**config.mk**
```make
export PLATFORM = ihp-sg13g2
export DESIGN_NAME = fb_write_sched
export DESIGN_NICKNAME = d
export VERILOG_FILES = /design/src/rtl/fb_write_sched.sv
export SDC_FILE = /design/constraint.sdc
export NUM_CORES = 1
export LEC_CHECK = 0
export BUFFER_PORTS_ARGS = -buffer_cell sg13g2_buf_1
export CORE_AREA = 22 22 131 241
export DETAILED_ROUTE_END_ITERATION = 10
export DIE_AREA = 0 0 153 263
export SLEW_MARGIN = 15
export SYNTH_ARGS = -nofsm -noshare
export SYNTH_HDL_FRONTEND = slang
export SYNTH_SLANG_ARGS = --single-unit
```
**constraint.sdc**
```tcl
create_clock -name clk -period 1.7 [get_ports clk]
set_input_delay 0.085 -clock clk [delete_from_list [all_inputs] [get_ports clk]]
set_output_delay 0.085 -clock clk [all_outputs]
set_load 0.01 [all_outputs]
```
**src/rtl/fb_write_sched.sv**
```systemverilog
// Framebuffer write-port scheduler: round-robin arbitration of two pixel writers,
// (x, y) to linear address conversion, and a full-frame fill sequencer.
module fb_write_sched #(
    parameter int H_RES = 640,
    parameter int V_RES = 480,
    parameter int AW    = 19,
    parameter int DW    = 16
) (
    input  logic          clk,
    input  logic          rstn,
    input  logic [1:0]    req_valid,
    output logic [1:0]    req_ready,
    input  logic [9:0]    req_x0,
    input  logic [9:0]    req_x1,
    input  logic [9:0]    req_y0,
    input  logic [9:0]    req_y1,
    input  logic [DW-1:0] req_d0,
    input  logic [DW-1:0] req_d1,
    input  logic          fill_start,
    input  logic [DW-1:0] fill_color,
    output logic          fill_busy,
    output logic          fill_done,
    output logic          oob,
    output logic [AW-1:0] w_addr,
    output logic [DW-1:0] w_data,
    output logic          we
);

    localparam logic [0:0]    ST_IDLE   = 1'b0;
    localparam logic [0:0]    ST_FILL   = 1'b1;
    localparam logic [AW-1:0] H_RES_W   = AW'(H_RES);
    localparam logic [10:0]   H_LIM     = 11'(H_RES);
    localparam logic [10:0]   V_LIM     = 11'(V_RES);
    localparam logic [AW-1:0] FILL_LAST = AW'(H_RES * V_RES - 1);

    logic [0:0]    state_r;
    logic          last_r;
    logic [DW-1:0] color_r;
    logic [AW-1:0] w_addr_r;
    logic [DW-1:0] w_data_r;
    logic          we_r;
    logic          fill_busy_r;
    logic          fill_done_r;
    logic          oob_r;

    logic [1:0]    grant_s;
    logic          sel_s;
    logic          hs_s;
    logic [9:0]    x_s;
    logic [9:0]    y_s;
    logic [DW-1:0] d_s;
    logic [AW-1:0] addr_s;
    logic          inb_s;

    // Round-robin grant; gated by reset so req_ready reads 0 while rstn is low.
    always_comb begin
        grant_s = 2'b00;
        if (rstn && (state_r == ST_IDLE) && !fill_start) begin
            case (req_valid)
                2'b01:   grant_s = 2'b01;
                2'b10:   grant_s = 2'b10;
                2'b11:   grant_s = last_r ? 2'b01 : 2'b10;
                default: grant_s = 2'b00;
            endcase
        end else begin
            grant_s = 2'b00;
        end
    end

    // Granted requester's coordinates, linear address and range check.
    always_comb begin
        sel_s  = grant_s[1];
        hs_s   = |grant_s;
        x_s    = sel_s ? req_x1 : req_x0;
        y_s    = sel_s ? req_y1 : req_y0;
        d_s    = sel_s ? req_d1 : req_d0;
        addr_s = AW'(y_s) * H_RES_W + AW'(x_s);
        inb_s  = ({1'b0, x_s} < H_LIM) && ({1'b0, y_s} < V_LIM);
    end

    // Scheduler state, pointer and registered write port; w_addr doubles as the fill counter.
    always_ff @(posedge clk or negedge rstn) begin
        if (!rstn) begin
            state_r     <= ST_IDLE;
            last_r      <= 1'b1;
            color_r     <= {DW{1'b0}};
            w_addr_r    <= {AW{1'b0}};
            w_data_r    <= {DW{1'b0}};
            we_r        <= 1'b0;
            fill_busy_r <= 1'b0;
            fill_done_r <= 1'b0;
            oob_r       <= 1'b0;
        end else begin
            we_r        <= 1'b0;
            fill_done_r <= 1'b0;
            oob_r       <= 1'b0;
            case (state_r)
                ST_IDLE: begin
                    if (fill_start) begin
                        state_r     <= ST_FILL;
                        color_r     <= fill_color;
                        fill_busy_r <= 1'b1;
                        we_r        <= 1'b1;
                        w_addr_r    <= {AW{1'b0}};
                        w_data_r    <= fill_color;
                    end else if (hs_s) begin
                        last_r <= sel_s;
                        if (inb_s) begin
                            we_r     <= 1'b1;
                            w_addr_r <= addr_s;
                            w_data_r <= d_s;
                        end else begin
                            oob_r <= 1'b1;
                        end
                    end else begin
                        state_r <= ST_IDLE;
                    end
                end
                ST_FILL: begin
                    if (w_addr_r == FILL_LAST) begin
                        state_r     <= ST_IDLE;
                        fill_busy_r <= 1'b0;
                        fill_done_r <= 1'b1;
                    end else begin
                        we_r     <= 1'b1;
                        w_addr_r <= w_addr_r + AW'(1'b1);
                        w_data_r <= color_r;
                    end
                end
                default: begin
                    state_r <= ST_IDLE;
                end
            endcase
        end
    end

    assign req_ready = grant_s;
    assign w_addr    = w_addr_r;
    assign w_data    = w_data_r;
    assign we        = we_r;
    assign fill_busy = fill_busy_r;
    assign fill_done = fill_done_r;
    assign oob       = oob_r;

endmodule
```
==> results of run 1 <==
cell usage after synthesis (17+ instances only):
| cell type | instances | area [µm²] |
|---|---|---|
| dfrbpq_1 | 57 | 2790 |
| nor2_1 | 53 | 385 |
| o21ai_1 | 52 | 472 |
| a21oi_1 | 51 | 463 |
| nand2_1 | 46 | 334 |
| xnor2_1 | 32 | 464 |
| inv_1 | 31 | 169 |
| a22oi_1 | 29 | 315 |
| mux2_1 | 27 | 490 |
| buf_1 | 26 | 189 |
| a221oi_1 | 25 | 363 |
| nand3_1 | 17 | 154 |
worst max-delay path by stage:
stage                            end  slack [ns]  depth (start not counted)
after floorplan           w_addr[17]        0.04                         14
after global placement    w_addr[17]       0.009                         12
after detailed placement  w_addr[17]      -0.009                         12
after CTS                  w_data[5]        0.02                         11
after global routing      w_addr[17]       -0.04                         11
final                     w_addr[17]        0.05                         11
power breakdown:
part           total [W]  internal, W  switching, W
sequential       0.00217      0.00207      0.000102
combinational   0.000809     0.000366      0.000442
clock            0.00194      0.00142      0.000522
total            0.00492      0.00386       0.00107
layout by cell type, fill, tap and decap left out, types with 3 or more instances in the layout:
cell / count
nand3b_1: 3
nand2_1: 44
nor2_2: 3
xor2_1: 14
nand2b_1: 12
a21oi_1: 51
or2_1: 5
dfrbpq_2: 3
dlygate4sd3_1: 16
buf_1: 219
nand4_1: 6
buf_2: 7
a221oi_1: 25
dfrbpq_1: 54
and2_1: 10
a22oi_1: 29
nor2_1: 52
nor2b_1: 6
and4_1: 3
a21o_1: 14
xnor2_1: 32
o21ai_1: 52
nor3_1: 4
inv_1: 38
buf_16: 16
and3_1: 7
buf_8: 6
mux2_1: 27
nand3_1: 17
buf_4: 5
flip-flops by register name (all words and copies together), names as in the netlist:
signal and count:
w_addr 19, color_r 16, w_data 16, fill_busy 1
fill_done 1, last_r 1, oob 1, state_r 1
we 1
per-stage QoR:
| stage | utilization [%] | instances |
|---|---|---|
| detailed placement | 39.8 | 745 |
| floorplan | - | 570 |
| finish | 44.8 | 795 |
| global route | 44.8 | 795 |
| CTS | 44.3 | 785 |
| global placement | 39.8 | 745 |
layout make-up:
cell class | count | share of cell area, %
Timing Repair Buffer | 252 | 20.1
Clock buffer | 17 | 7.16
Sequential cell | 57 | 26.7
Multi-Input combinational cell | 429 | 43.8
Inverter | 33 | 1.82
Clock inverter | 7 | 0.364
critical path, cell delays in order, from the launching register on:
cell and delay [ns]:
dfrbpq_2 0.19, nand2b_1 0.08, nand3_1 0.10, buf_4 0.12, buf_1 0.09, mux2_1 0.19, nor2_1 0.06, a221oi_1 0.24
nor2b_2 0.19, and3_1 0.12, o21ai_1 0.06, a21o_1 0.11
repair_timing:
| item | CTS | global route |
|---|---|---|
| endpoints found under the hold margin | 16 | 0 |
| hold buffers | 16 | 0 |
| setup endpoints to repair | 0 | 31 |
| resized for setup | 0 | 10 |
| setup buffers | 0 | 10 |
cells by family (layout without fill, tap and decap cells):
logic type	count (synthesis)	in the layout	share of synthesized area, %
compound gates	172	172	22.3
mux	27	27	6.07
buf+inv	84	309	8.81
simple gates	184	184	19.9
xor+xnor	46	46	8.27
flops	57	57	34.6
routing by layer:
metal	track usage [%]	part of all wire, %
Metal2	19.8	55
Metal5	0	0
Metal4	0	2.2
Metal3	10.6	43
==> impl_metrics.csv, run 1 <==
group,metric,value,unit
clock_tree,number_of_clock_sinks_seen_by_cts,57,
critical_path,arrival,1.83,ns
pwr,static-leakage-power,862,nW
floorplan,floorplan.rows,57,
floorplan,initial_utilization,34.5,%
clock_tree,cts_tree,"built",
critical_path,timing.reg2reg.worst_path_depth,11,
timing,maxSlewHeadroom,88.1,%
clock_tree,clock_tree.buffer_depth,2,
clock_tree,cts_max_level,4,
status,outcome,"finished with violations",
placement,place.port_buffers,133,
floorplan,die_area,0.0402,mm²
floorplan,num_tap_cells,0,
worst_hold_path,hold_start,"req_x1[0]",
global_routing,antenna_found_initial,0,
cells_and_area,drive_above_1_share,6.29,%
routing,dr_total_vias,4752,
cells_and_area,multiInputGateArea,0.00458,mm²
synthesis,dominantRegCellSynth,"dfrbpq_1",
timing,maxSlewViolCount,0,
synthesis,syn-mean-instance-area,14.2,µm²
placement,place_congestion,0.586,
synthesis,postSynthRegisterBits,57,
timing,rsz0062_at_grt,"true",
floorplan,fp.dieW,153,µm
routing,routed_wire_length_per_instance,26.6,µm
timing,timing.final.crit_share,96.9,%
worst_hold_path,min_delay_path_depth,3,
worst_hold_path,min_delay_worst_type,"input port to flop",
run,maxCapViolCount,0,
worst_hold_path,worst_hold_path.endpoint,"w_addr[0]",
placement,pre_cts_slack,-0.00881,ns
routing,drc,0,
critical_path,r2r_end,"w_addr[17]",
synthesis,synth_sequential_area_ratio,34.6,%
global_routing,pin_count_of_the_biggest_net_entering_global_routing,17,
floorplan,design.core.area,0.0234,mm²
critical_path,startpoint_type,"flop",
placement,hpwl_after_detailed_placement,17500,µm
critical_path,critPathKind,"flop to flop",
pwr,vdd.ir_drop.worst,4.88,mV
global_routing,grt_util_all_layers,7.31,%
timing,maxClockFrequency,0.607,GHz
status,failed_checks,"max-fanout violations",
global_routing,grt_overflow_total,0,
cells_and_area,area.growth.synth_to_final,29.6,%
critical_path,crit_path_end_kind,"flop",
critical_path,critical_register_to_register_path_startpoint,"last_r",
timing,finalWorstPathRequiredPeriod,1.65,ns
routing,antenna_violating_nets_post_route,0,
cells_and_area,n_antenna_cell,0,
timing,setup_total_negative_slack,0,ns
timing,finalHoldViolCount,0,
floorplan,pin_count,134,
pwr,fin_total_pwr,0.00492,W
critical_path,critPathRequiredTime,1.88,ns
cells_and_area,finalInstanceArea,0.0105,mm²
placement,place_area,0.00931,mm²
cells_and_area,fillerInstances,1476,
routing,dr_wl_metal3,9150,µm
synthesis,synth_fp_nets,663,
synthesis,synth.lib_cells_used.distinct,34,
synthesis,synth_cells,570,
timing,setup_viol_count_final,0,
global_routing,grt_pass1_wl,32400,µm
synthesis,syn_area,0.00807,mm²
timing,fin_hold_ws,0.0273,ns
clock_tree,worst_skew_pair.late_latency,0.30,ns
routing,totalWireLength,21200,µm
global_routing,first_global_vias,4717,
routing,metal2_length,11500,µm
clock_tree,cts_bufs_inserted,17,
cells_and_area,final_net_count,883,
critical_path,reg2reg_setup_slack,0.05,ns
timing,fanout_violations,1,
floorplan,die_boundary_height,263,µm
clock_tree,clkSlewWorstSetupHoldPaths,0.03,ns
routing,route.detailed.vias_per_inst,5.98,
routing,detail_route.iter0.violations,244,
clock_tree,clk_root_buffer_cell,"buf_8",
critical_path,cp_max_fo,8,
timing,maximum_clock_skew_at_final_layout,0.0153,ns
timing,setup_slack_of_the_critical_path_after_layout,0.0524,ns
synthesis,synthesis.yosys.warnings,1,
routing,first_pass_iters,4,
routing,routed-wl-metal4,475,µm
critical_path,cp-startpoint,"last_r",
timing,worst_slew_pin_slew,0.298,ns
cells_and_area,regArea,0.00280,mm²
pwr,total_power_divided_by_cell_area,470,mW/mm²
No activity file was read; power rests on OpenSTA's default activity.
==> run 2: changes to the inputs <==
Settings changed: BUFFER_PORTS_ARGS -buffer_cell sg13g2_buf_1 to -buffer_cell sg13g2_buf_2.
Clock period 1.7 ns to 1.8 ns, I/O delays scaled along.
==> run 2 against run 1 <==
Compared with the run above:
- the flow still finishes with violations (max-fanout violations)
- final area increased by 0.69%
- routed wire length grew 1.8%
- die area did not move
- critical path type unchanged
- highest routed layer is now Metal5
==> impl_metrics.csv, run 2 (synthesis results as in run 1) <==
group,metric,value,unit
status,outcome,"finished with violations",
status,failed_checks,"max-fanout violations",
cells_and_area,largest_register_ff_count,19,
global_routing,grt_pass1_wl,32800,µm
clock_tree,clock_tree.buffer_depth,2,
pwr,static-leakage-power,871,nW
cells_and_area,mostFrequentLayoutCells,"142 x buf_2, 79 x buf_1, 56 x dfrbpq_1",
global_routing,grt_util_all_layers,7.22,%
clock_tree,clkSlewWorstSetupHoldPaths,0.03,ns
cells_and_area,drive_above_1_share,22.2,%
routing,totalWireLength,21500,µm
cells_and_area,fillerInstances,1415,
cells_and_area,finalInstanceArea,0.0105,mm²
critical_path,critPathKind,"flop to flop",
routing,routed_wire_length_per_instance,27.5,µm
timing,maximum_clock_skew_at_final_layout,0.00750,ns
timing,maxClockFrequency,0.586,GHz
placement,place_area,0.00942,mm²
critical_path,arrival,1.86,ns
critical_path,critPathRequiredTime,1.96,ns
routing,detail_route.iter0.violations,288,
floorplan,die_area,0.0402,mm²
cells_and_area,final_net_count,871,
timing,setup_slack_of_the_critical_path_after_layout,0.0948,ns
global_routing,first_global_vias,4755,
floorplan,floorplan.rows,57,
timing,maxSlewViolCount,0,
clock_tree,cts_tree,"built",
cells_and_area,area.growth.synth_to_final,30.5,%
cells_and_area,n_antenna_cell,0,
placement,hpwl_after_detailed_placement,18000,µm
routing,first_pass_iters,5,
clock_tree,number_of_clock_sinks_seen_by_cts,57,
floorplan,num_tap_cells,0,
timing,maxSlewHeadroom,82.1,%
placement,pre_cts_slack,0.0357,ns
critical_path,cp_max_fo,8,
global_routing,antenna_found_initial,0,
timing,finalWorstPathRequiredPeriod,1.71,ns
floorplan,design.core.area,0.0234,mm²
placement,place_congestion,0.600,
run,maxCapViolCount,0,
global_routing,grt_overflow_total,0,
floorplan,die_boundary_height,263,µm
timing,timing.final.crit_share,94.7,%
critical_path,crit_path_end_kind,"flop",
critical_path,startpoint_type,"flop",
clock_tree,cts_max_level,4,
routing,antenna_violating_nets_post_route,0,
placement,place.port_buffers,133,
routing,route.detailed.vias_per_inst,6.11,
floorplan,fp.dieW,153,µm
pwr,vdd.ir_drop.worst,9.42,mV
timing,setup_viol_count_final,0,
routing,drc,0,
timing,fin_hold_ws,0.0159,ns
clock_tree,cts_bufs_inserted,17,
pwr,total_power_divided_by_cell_area,446,mW/mm²
timing,fanout_violations,1,
clock_tree,clk_root_buffer_cell,"buf_8",
global_routing,pin_count_of_the_biggest_net_entering_global_routing,17,
timing,finalHoldViolCount,0,
timing,worst_slew_pin_slew,0.449,ns
cells_and_area,most_common_cell_after_layout_fill_and_taps_aside,"buf_2",
clock_tree,worst_skew_pair.late_latency,0.29,ns
worst_hold_path,min_delay_worst_type,"input port to flop",
floorplan,initial_utilization,34.5,%
floorplan,pin_count,134,
routing,dr_total_vias,4784,
run 2: changes by cell type in the layout (fill, tap and decap cells not counted), sizes merged:
cell	before	now
buf	253	242
dlygate4sd3	16	15
run 2: layout make-up:
cell class	instances	area, µm²	share of cell area, %
Multi-Input combinational cell	429	4570	43.4
Sequential cell	57	2790	26.5
Inverter	33	191	1.81
Clock inverter	7	38.1	0.362
Clock buffer	17	749	7.11
Timing Repair Buffer	240	2190	20.8
run 2: worst max-delay path, cell delays in order (launching register included):
cell and delay, ns:
dfrbpq_1 0.20, nor2_2 0.08, buf_1 0.15, and4_2 0.24, nand3b_1 0.10, a221oi_1 0.18, buf_2 0.13, nor2_2 0.08
inv_4 0.06, buf_2 0.10, buf_2 0.12, nor2_1 0.06, a21oi_1 0.08
run 2: path summary, 6_finish.rpt:
path                            slack, ns         end  cells past startpoint    startpoint
worst max-delay path                 0.09   w_addr[1]                     12       state_r
min in group asynchronous            0.20      last_r                      2          rstn
worst min register to register       0.30  w_data[15]                      2    w_data[15]
worst max register to register       0.09   w_addr[1]                     12       state_r
worst min-delay path                 0.02      last_r                      3  req_valid[0]
max in group asynchronous            0.90   fill_done                      5          rstn
run 2: power breakdown:
group	internal [W]	switching (W)	total (W)
Clock	0.00134	0.000487	0.00183
Sequential	0.00195	0.0000892	0.00204
Combinational	0.000390	0.000443	0.000833
Total	0.00368	0.00102	0.00470
run 2: per-layer routing:
metal | part of all wire [%] | vias to the layer above | wire length (µm) | track usage [%]
Metal2 | 54 | 2206 | 11600 | 19.5
Metal5 | 0.21 | - | 45 | 0
Metal4 | 3.8 | 2 | 821 | 0.183
Metal3 | 42 | 109 | 9040 | 10.3
Metal1 | - | 2467 | - | -
run 2: timing repair:
action,in CTS,in global routing
setup buffers,0,10
setup endpoints to repair,0,29
resized for setup,0,3
endpoints found under the hold margin,9,6
hold buffers,9,6
run 2: stage by stage:
step | setup TNS (ns) | utilization [%] | power [W] | cells
final | 0 | 45.1 | 0.00470 | 783
after floorplan | 0 | - | 0.00249 | 570
after global placement | 0 | 40.3 | 0.00283 | 734
after detailed placement | 0 | 40.3 | 0.00286 | 734
after CTS | 0 | 44.3 | 0.00471 | 767
after global routing | -0.154 | 45.1 | 0.00489 | 783
==> run 3: changes to the inputs <==
Clock period 1.8 ns to 1.7 ns, I/O delays scaled along.
==> run 3 against run 2 <==
Compared with the run above:
- the flow still finishes with violations (max-fanout violations)
- final area up 1.5%
- sequential share of layout area is 0.39 points lower
- final cell count up 1.5%
- clock skew up 0.0017 ns
- critical path depth down 1
- combinational power rose by 10%
- die area stayed put
- clock-buffer cell count stayed put
- highest routed layer is now Metal4
==> impl_metrics.csv, run 3 (synthesis results as in run 1) <==
group,metric,value,unit
placement,hpwl_after_detailed_placement,18300,µm
timing,maximum_clock_skew_at_final_layout,0.00918,ns
timing,setup_viol_count_final,0,
clock_tree,clkSlewWorstSetupHoldPaths,0.03,ns
routing,detail_route.iter0.violations,226,
timing,maxSlewHeadroom,90.3,%
timing,setup_slack_of_the_critical_path_after_layout,0.0610,ns
timing,finalWorstPathRequiredPeriod,1.64,ns
floorplan,die_boundary_height,263,µm
critical_path,critPathKind,"flop to flop",
cells_and_area,area.growth.synth_to_final,32.5,%
clock_tree,cts_max_level,4,
floorplan,fp.dieW,153,µm
timing,finalHoldViolCount,0,
floorplan,design.core.area,0.0234,mm²
placement,pre_cts_slack,0.00514,ns
status,failed_checks,"max-fanout violations",
critical_path,arrival,1.82,ns
clock_tree,cts_bufs_inserted,17,
timing,fanout_violations,1,
critical_path,timing.reg2reg.worst_path_depth,11,
routing,dr_wl_metal3,9370,µm
timing,worst_slew_pin_slew,0.243,ns
timing,maxClockFrequency,0.610,GHz
pwr,vdd.ir_drop.worst,9.06,mV
critical_path,r2r_end,"w_addr[17]",
timing,timing.final.crit_share,96.4,%
global_routing,antenna_found_initial,0,
floorplan,die_area,0.0402,mm²
routing,drc,0,
floorplan,floorplan.rows,57,
critical_path,cp-startpoint,"last_r",
cells_and_area,finalInstanceArea,0.0107,mm²
floorplan,num_tap_cells,0,
cells_and_area,drive_above_1_share,23.6,%
placement,post-place-cells,739,
worst_hold_path,min_delay_worst_type,"input port to flop",
global_routing,pin_count_of_the_biggest_net_entering_global_routing,17,
critical_path,reg2reg_setup_slack,0.06,ns
cells_and_area,n_antenna_cell,0,
timing,maxSlewViolCount,0,
floorplan,pin_count,134,
clock_tree,worst_skew_pair.late_latency,0.29,ns
clock_tree,clock_tree.buffer_depth,2,
cells_and_area,final_net_count,883,
pwr,total_power_divided_by_cell_area,468,mW/mm²
cells_and_area,most_common_cell_after_layout_fill_and_taps_aside,"buf_2",
timing,fin_hold_ws,0.0317,ns
floorplan,initial_utilization,34.5,%
routing,first_pass_iters,4,
critical_path,critPathRequiredTime,1.88,ns
routing,routed_wire_length_per_instance,27.8,µm
cells_and_area,mostFrequentLayoutCells,"150 x buf_2, 78 x buf_1, 55 x dfrbpq_1",
global_routing,grt_overflow_total,0,
timing,rsz0062_at_grt,"true",
critical_path,cp_max_fo,7,
routing,dr_total_vias,4851,
cells_and_area,fin_cells,795,
placement,place_area,0.00945,mm²
clock_tree,clk_root_buffer_cell,"buf_8",
placement,place_congestion,0.603,
global_routing,first_global_vias,4784,
routing,metal2_length,12000,µm
routing,totalWireLength,22100,µm
routing,antenna_violating_nets_post_route,0,
critical_path,startpoint_type,"flop",
cells_and_area,largest_register_ff_count,19,
status,outcome,"finished with violations",
critical_path,timing.critical_path.to,"w_addr[17]",
pwr,static-leakage-power,859,nW
critical_path,crit_path_end_kind,"flop",
critical_path,critical_register_to_register_path_startpoint,"last_r",
run,maxCapViolCount,0,
placement,place.port_buffers,133,
global_routing,grt_util_all_layers,7.39,%
clock_tree,cts_tree,"built",
routing,routed-wl-metal4,691,µm
clock_tree,number_of_clock_sinks_seen_by_cts,57,
cells_and_area,fillerInstances,1445,
routing,route.detailed.vias_per_inst,6.10,
global_routing,grt_pass1_wl,33000,µm
==> run 3: cell count changes in the layout (fill, tap and decap cells not counted), moves of 2 or more <==
cell           before  now
buf_2             142  150
buf_4               1    4
dlygate4sd3_1      15   17
nand2_1            46   44
nand2_2             0    2
==> run 3: area by class of cell <==
cell class                      instances  area [µm²]  share of cell area (%)
Sequential cell                        57        2800                    26.1
Inverter                               33         198                    1.85
Timing Repair Buffer                  252        2330                    21.8
Clock buffer                           17         749                    7.00
Clock inverter                          7        38.1                   0.356
Multi-Input combinational cell        429        4590                    42.9
==> run 3: worst max-delay path, stage by stage, from the launching register on <==
cell      delay (ns)
dfrbpq_2        0.19
nand2b_1        0.08
nand3_1         0.13
buf_8           0.13
buf_2           0.10
a21o_1          0.14
xnor2_1         0.10
a21o_1          0.13
or4_1           0.25
nand3b_1        0.13
nand3_1         0.05
a21o_1          0.10
==> run 3: power by group <==
group | switching (W) | total (W) | internal [W]
logic | 0.000485 | 0.000918 | 0.000433
registers | 0.0000837 | 0.00215 | 0.00207
clock network | 0.000518 | 0.00194 | 0.00142
total | 0.00109 | 0.00501 | 0.00392
==> run 3: through the flow <==
step                util [%]  total power (W)  setup TNS, ns
floorplan                  -          0.00264              0
global placement        40.4          0.00301              0
detailed placement      40.4          0.00304              0
CTS                     44.9          0.00502              0
global route            45.8          0.00520         -0.137
finish                  45.8          0.00501              0
==> run 3: worst min path at each step <==
stage / end / from / cells past startpoint / slack [ns]
2_1_floorplan: color_r[0] / rstn / 0 / 0.18
3_3_place_gp: w_data[15] / w_data[15] / 2 / 0.29
3_5_place_dp: color_r[12] / fill_color[12] / 2 / 0.29
4_1_cts: last_r / req_valid[0] / 3 / 0.003
5_1_grt: w_data[5] / req_d1[5] / 3 / 0.02
6_report: w_data[5] / req_d1[5] / 3 / 0.03
==> run 3: what timing repair did <==
action	in CTS	in global routing
endpoints found under the hold margin	16	1
resized for setup	0	21
hold buffers	16	1
setup buffers	0	15
setup endpoints to repair	0	32
==> run 3: metal layers <==
metal	track usage, %	up-vias	share of wire (%)
Metal5	0	-	0
Metal2	19.5	2219	54
Metal4	0.240	0	3.1
Metal3	10.8	139	42
Metal1	-	2493	-
